[src/rtl/fatori_fault_esc_mgr.sv]
// fatori_fault_esc_mgr: multi-channel fault manager with minor-to-major escalation, fetch halt and reset-request FSM
//   clk_i, rst_ni       clock, asynchronous active-low reset
//   alert_i             per-channel fault inputs, sampled every cycle
//   major_mask_i        per-channel class (1 = major, 0 = minor)
//   core_sleep_i        core idle in WFI, safe to reset
//   clear_i             clears minor count and minor_seen
//   fetch_enable_o      multi-bit fetch enable (On until the first major event)
//   core_reset_req_o    level reset request while in ASSERT_RST
//   fault_sticky_o, minor_seen_o, minor_cnt_o, major_cnt_o, cause_o,
//   first_idx_o, first_valid_o, sleep_timeout_o, esc_state_o   status
module fatori_fault_esc_mgr #(
  parameter int unsigned NUM_ALERTS       = 8,
  parameter int unsigned CNT_W            = 16,
  parameter int unsigned MINOR_ESC_THRESH = 4,
  parameter bit          RESET_ON_MAJOR   = 1'b1,
  parameter int unsigned SLEEP_TIMEOUT    = 1024,
  localparam int unsigned IDX_W = (NUM_ALERTS > 1) ? $clog2(NUM_ALERTS) : 1
) (
  input  logic                  clk_i,
  input  logic                  rst_ni,
  input  logic [NUM_ALERTS-1:0] alert_i,
  input  logic [NUM_ALERTS-1:0] major_mask_i,
  input  logic                  core_sleep_i,
  input  logic                  clear_i,
  output logic [3:0]            fetch_enable_o,
  output logic                  core_reset_req_o,
  output logic                  fault_sticky_o,
  output logic                  minor_seen_o,
  output logic [CNT_W-1:0]      minor_cnt_o,
  output logic [CNT_W-1:0]      major_cnt_o,
  output logic [NUM_ALERTS-1:0] cause_o,
  output logic [IDX_W-1:0]      first_idx_o,
  output logic                  first_valid_o,
  output logic                  sleep_timeout_o,
  output logic [1:0]            esc_state_o
);
  localparam logic [3:0] MUBI_ON  = 4'b0101;
  localparam logic [3:0] MUBI_OFF = 4'b1010;
  localparam int unsigned TMR_W = (SLEEP_TIMEOUT > 1) ? $clog2(SLEEP_TIMEOUT) : 1;
  typedef enum logic [1:0] {IDLE = 2'd0, HALTED = 2'd1, WAIT_SLEEP = 2'd2, ASSERT_RST = 2'd3} state_e;
  state_e                state_q, state_d;
  logic [TMR_W-1:0]      timer_q, timer_d;
  logic [CNT_W-1:0]      minor_cnt_q, minor_cnt_d, major_cnt_q, major_cnt_d;
  logic                  minor_seen_q, minor_seen_d, fault_q, fault_d;
  logic [NUM_ALERTS-1:0] cause_q, cause_d;
  logic [IDX_W-1:0]      first_idx_q, first_idx_d;
  logic                  first_valid_q, first_valid_d, timeout_q, timeout_d;
  logic                  minor_evt, esc_evt, major_evt, minor_sat, major_sat, timeout_hit;
  // Escalation needs the counter to actually step onto the threshold, so a
  // saturated counter never escalates even if all-ones equals THRESH-1.
  always_comb begin
    minor_evt   = |(alert_i & ~major_mask_i);
    minor_sat   = &minor_cnt_q;
    major_sat   = &major_cnt_q;
    esc_evt     = minor_evt && (MINOR_ESC_THRESH != 0) && !minor_sat &&
                  (32'(minor_cnt_q) == MINOR_ESC_THRESH - 1);
    major_evt   = (|(alert_i & major_mask_i)) || esc_evt;
    timeout_hit = (SLEEP_TIMEOUT != 0) && (32'(timer_q) == SLEEP_TIMEOUT - 1);
  end
  // A coincident minor event wins over clear_i, leaving the count at 1.
  always_comb begin
    minor_cnt_d   = clear_i ? CNT_W'(minor_evt) : minor_cnt_q + CNT_W'(minor_evt && !minor_sat);
    major_cnt_d   = major_cnt_q + CNT_W'(major_evt && !major_sat);
    minor_seen_d  = minor_evt || (minor_seen_q && !clear_i);
    fault_d       = fault_q || major_evt;
    cause_d       = cause_q | alert_i;
    first_valid_d = first_valid_q || (|alert_i);
    first_idx_d   = first_idx_q;
    for (int i = int'(NUM_ALERTS) - 1; i >= 0; i--)
      if (alert_i[i] && !first_valid_q) first_idx_d = IDX_W'(i);
    timer_d       = (state_q == WAIT_SLEEP) ? timer_q + TMR_W'(1) : '0;
    timeout_d     = timeout_q || (state_q == WAIT_SLEEP && !core_sleep_i && timeout_hit);
  end
  always_ff @(posedge clk_i or negedge rst_ni) begin
    if (!rst_ni) begin
      state_q       <= IDLE;
      timer_q       <= '0;
      minor_cnt_q   <= '0;
      major_cnt_q   <= '0;
      minor_seen_q  <= 1'b0;
      fault_q       <= 1'b0;
      cause_q       <= '0;
      first_idx_q   <= '0;
      first_valid_q <= 1'b0;
      timeout_q     <= 1'b0;
    end else begin
      state_q       <= state_d;
      timer_q       <= timer_d;
      minor_cnt_q   <= minor_cnt_d;
      major_cnt_q   <= major_cnt_d;
      minor_seen_q  <= minor_seen_d;
      fault_q       <= fault_d;
      cause_q       <= cause_d;
      first_idx_q   <= first_idx_d;
      first_valid_q <= first_valid_d;
      timeout_q     <= timeout_d;
    end
  end
  // Unreachable encodings fall into ASSERT_RST so a corrupted state still resets.
  always_comb begin
    state_d = state_q;
    case (state_q)
      IDLE:       state_d = major_evt ? (RESET_ON_MAJOR ? WAIT_SLEEP : HALTED) : IDLE;
      HALTED:     state_d = HALTED;
      WAIT_SLEEP: state_d = (core_sleep_i || timeout_hit) ? ASSERT_RST : WAIT_SLEEP;
      ASSERT_RST: state_d = ASSERT_RST;
      default:    state_d = ASSERT_RST;
    endcase
  end
  // Fetch enable is decoded from a single sticky bit so only On/Off can appear.
  always_comb begin
    core_reset_req_o = (state_q == ASSERT_RST);
    fetch_enable_o   = fault_q ? MUBI_OFF : MUBI_ON;
    esc_state_o      = state_q;
  end
  assign fault_sticky_o  = fault_q;
  assign minor_seen_o    = minor_seen_q;
  assign minor_cnt_o     = minor_cnt_q;
  assign major_cnt_o     = major_cnt_q;
  assign cause_o         = cause_q;
  assign first_idx_o     = first_idx_q;
  assign first_valid_o   = first_valid_q;
  assign sleep_timeout_o = timeout_q;
endmodule

[config.mk]
export PLATFORM = asap7
export DESIGN_NAME = fatori_fault_esc_mgr
export DESIGN_NICKNAME = d
export VERILOG_FILES = /design/src/rtl/fatori_fault_esc_mgr.sv
export SDC_FILE = /design/constraint.sdc
export NUM_CORES = 1
export LEC_CHECK = 0
export BUFFER_PORTS_ARGS = -buffer_cell BUFx2_ASAP7_75t_R
export CAP_MARGIN = 20
export CORE_ASPECT_RATIO = 1.75
export CORE_MARGIN = 1
export CORE_UTILIZATION = 55
export CORNER = BC
export CTS_CLUSTER_DIAMETER = 5
export DETAILED_ROUTE_END_ITERATION = 7
export PLACE_DENSITY = 0.9
export RECOVER_POWER = 25
export SYNTH_ARGS = -nofsm -noshare
export SYNTH_HDL_FRONTEND = slang
export SYNTH_SLANG_ARGS = --single-unit
[constraint.sdc]
# times in ps, capacitances in fF
create_clock -name clk_i -period 260 [get_ports clk_i]
set_input_delay 13 -clock clk_i [delete_from_list [all_inputs] [get_ports clk_i]]
set_output_delay 13 -clock clk_i [all_outputs]
set_load 1 [all_outputs]
==> run summary <==
## Run status
* finished clean — result of the run

## Layout
* 483 — final-stage net count
* 387 — Fill cells
* 0 — ANT cells
* 0.357 — ratio of cells with drive above 1 in the final layout
* 22.4 um2 — total area of sequential cells
* 18.4 um2 — multi-input combinational cell area
* 29.7% — layout overhead on the synthesized area

## Worst setup path
* major_cnt_o[12] — end of the worst register-to-register path
* AND5x1 — cell occurring most often along the worst timing path
* 5 ps — worst reg-to-reg setup slack
* simple AND/OR/NAND/NOR gates — Top delay family on crit path
* flop — type of element capturing the critical path
* 55 ps — biggest cell delay along the critical path
* 6 — depth of the worst register-to-register path
* 291 ps — required time reported for the critical path endpoint
* flop — startpoint type of the worst setup path
* 286 ps — Data arrival, critical path
* DFFASRHQNx1 — standard cell with the maximum stage delay on the critical path
* reg2reg — Critical Setup Path Class
* 17 — peak fanout along the critical path
* minor_cnt_o[6] — RR Startpoint
* 0 — Crit path buffers/inverters
* AND4x1, AND5x1, AND5x1, AOI21x1, OR3x1, XNOR2x2 — CP cell instances

## Synth
* 0.502 — portion of the post-synthesis area used by sequential elements
* 44.6 um2 — synthesized area
* 0.147 um2 — mean post-synth cell area
* 35 — Netlist cell types
* 303 — cell count after synthesis
* 1 — number of warning messages in the yosys log
* 59 — total of flip-flops plus latches after synthesis

## Placed design
* 73 — number of input and output port buffers inserted
* 0.530 — routability cong.
* 659 um — Detail Placement HPWL

## Global route
* 60 — largest net degree at the start of global routing
* 1.49 mm — global-route wire length before repair
* 0 — global route overflow
* 0.0943 — Overall Global Routing Usage
* 3374 — vias in the first global route

## Floorplan
* 8.81 um — die extent in x
* 123 um2 — full die area
* 13.9 um — Vert. Die Dim
* 78.4 um2 — core region area
* 43 — number of standard-cell rows in the floorplan
* 0.569 — Starting Density
* 74 — number of top-level design ports

## Hold path
* 5 — number of stages on the worst hold path
* in2reg — Hold/Removal Path Class
* esc_state_o[0] — Hold EP
* core_sleep_i — hold path start

## CTS
* 3 — H-Tree Depth
* 59 — number of clock sinks
* BUFx4 — Root Buffer
* 16 ps — clock transition at the registers of the reported paths
* done — clock tree from TritonCTS
* 45 ps — worst skew pair latency
* 2 — number of buffers on the longest clock path
* 9 — clock buffer count from CTS

## Timing
* false — RSZ-0062 raised after global routing
* 195 ps — actual transition at the worst max-transition pin
* 3.35 ps — hold slack final
* 0 — final setup vio count
* 0 — number of max-slew violations in the final report
* 3920 MHz — highest clock rate
* 255 ps — post-route minimum period
* 2.99 ps — skew final
* 0.392 — headroom to the max-slew limit
* 0 — Hold Violations, Final
* 0 ps — sum of negative setup slack
* 0.981 — crit share post-route

## Routing
* 1.62 um — wire length per cell
* 0 — DRC violations left
* 0 — DRT antenna net count
* 900 um — post-detailed-routing wire length
* 6.05 — ratio of routed vias to standard cells
* 4 — total iterations of the first detailed-routing run
* 52 — violation count after the first detailed-routing iteration
* 3353 — vias post-DR

## Job
* 0 — reported max-cap violation count

## Pwr
* 16000 mW/mm2 — PD cells
* 4.02 mV — peak ir drop on the vdd network
* 0.0305 uW — static leakage

## worst max-delay path by stage
| stage | cells past startpoint | to | start | slack (ps) |
|---|---|---|---|---|
| final | 6 | major_cnt_o[12] | minor_cnt_o[6] | 5 |
| after global routing | 6 | major_cnt_o[12] | minor_cnt_o[6] | 3 |
| after CTS | 6 | major_cnt_o[12] | minor_cnt_o[6] | 9 |
| after detailed placement | 6 | major_cnt_o[12] | minor_cnt_o[6] | 13 |
| after global placement | 6 | major_cnt_o[12] | minor_cnt_o[6] | 15 |
| after floorplan | 6 | minor_cnt_o[6] | minor_cnt_o[0] | 20 |
## cells in the mapped netlist
library cell | count | share of area
INVx1 | 62 | 0.061
DFFASRHQNx1 | 59 | 0.50
NAND2x1 | 18 | 0.035
OR4x1 | 16 | 0.037
AND3x1 | 15 | 0.029
OR3x1 | 15 | 0.029
XNOR2x2 | 11 | 0.040
OR2x2 | 10 | 0.020
AO21x1 | 9 | 0.018
OAI21x1 | 9 | 0.024
BUFx2 | 7 | 0.011
OR5x1 | 7 | 0.018
AND2x2 | 6 | 0.012
NOR2x1 | 6 | 0.012
AO22x1 | 5 | 0.015
OA211x2 | 5 | 0.013
XNOR2x1 | 5 | 0.020
AOI21x1 | 4 | 0.010
OA21x2 | 4 | 0.0092
BUFx6f | 3 | 0.0098
NOR3x1 | 3 | 0.011
OAI22x1 | 3 | 0.0098
OR3x4 | 3 | 0.0088
OR4x2 | 3 | 0.0078
AND4x1 | 2 | 0.0046
AND4x2 | 2 | 0.0052
AND5x1 | 2 | 0.0052
OR3x2 | 2 | 0.0046
AND3x2 | 1 | 0.0023
AOI211x1 | 1 | 0.0039
AOI22x1 | 1 | 0.0033
BUFx3 | 1 | 0.0020
NAND2x2 | 1 | 0.0033
TIEHIx1 | 1 | 0.00098
XOR2x2 | 1 | 0.0036
## worst min-delay path, stage by stage
cell	delay, ps
BUFx2	10
BUFx2	13
INVx1	5
AO21x1	13
NAND2x1	5
## report_power, final
part / internal, uW / switching [uW] / total, uW / leakage, uW
Sequential: 328 / 44.9 / 372 / 0.00676
Combinational: 155 / 132 / 287 / 0.0224
Clock: 146 / 119 / 265 / 0.00129
Total: 630 / 295 / 925 / 0.0305
## sequential cells by signal, indices dropped and copies added, names as in the netlist, 2 cells and up
| signal | flops |
|---|---|
| cause_o | 8 |
| first_idx_o | 3 |
| timer_q | 10 |
| minor_cnt_o | 16 |
| major_cnt_o | 16 |
| esc_state_o | 2 |
## metal layers
metal | global-route usage | vias to the layer above | wire length [um]
M7 | 0 | - | 0
M4 | 0.0267 | 59 | 77
M2 | 0.170 | 1795 | 270
M3 | 0.209 | 238 | 495
M5 | 0.0538 | 0 | 57
M6 | 0 | 0 | 0
M1 | - | 1261 | -
## cell families (layout without fill, tap and decap cells)
group	Yosys count	in the layout	share of synthesized area
simple gates	112	112	0.245
buf+inv	73	180	0.0840
flops	59	59	0.502
compound gates	41	41	0.106
xor+xnor	17	17	0.0628
other cells	1	59	0.000981
## what timing repair did
action                                 4_1_cts  5_1_grt
hold buffers                                22        0
setup buffers                                0        0
endpoints found under the hold margin       17        0
gates resized for setup                      0        0
## metrics by stage
stage | utilization | power [uW] | setup WS, ps | instances | instance area, um2
CTS | 0.738 | 927 | 8.93 | 554 | 57.8
global route | 0.738 | 952 | 2.96 | 554 | 57.8
floorplan | - | 573 | 19.7 | 361 | 47.1
global placement | 0.696 | 654 | 14.6 | 516 | 54.5
finish | 0.738 | 925 | 4.92 | 554 | 57.8
detailed placement | 0.696 | 659 | 12.8 | 516 | 54.5
## layout by cell type (no fill, tap or decap), types with 2 or more instances in the layout
cell,count
AND2x2,6
OAI21x1,9
OA21x2,4
OR4x1,16
XNOR2x1,5
BUFx4,9
OR4x2,3
XNOR2x2,11
NAND2x1,18
AO21x1,9
OAI22x1,3
OR5x1,7
INVx1,62
BUFx2,99
NOR3x1,3
OR3x4,3
BUFx3,7
OR3x2,2
AND4x1,2
DFFASRHQNx1,59
NOR2x1,6
AO22x1,5
AND5x1,2
TIEHIx1,59
OR2x2,10
AND4x2,2
OA211x2,5
AND3x1,15
OR3x1,15
AOI21x1,4
## final cells by class
cell class	instances	area share
multi-input combinational	170	0.319
clock buffer	15	0.0280
clock inverter	1	0.00126
timing repair buffer	102	0.130
sequential	59	0.387
tap	86	0.0434
inverter	62	0.0469
tie	59	0.0446
(Power assumes the default switching activity.)
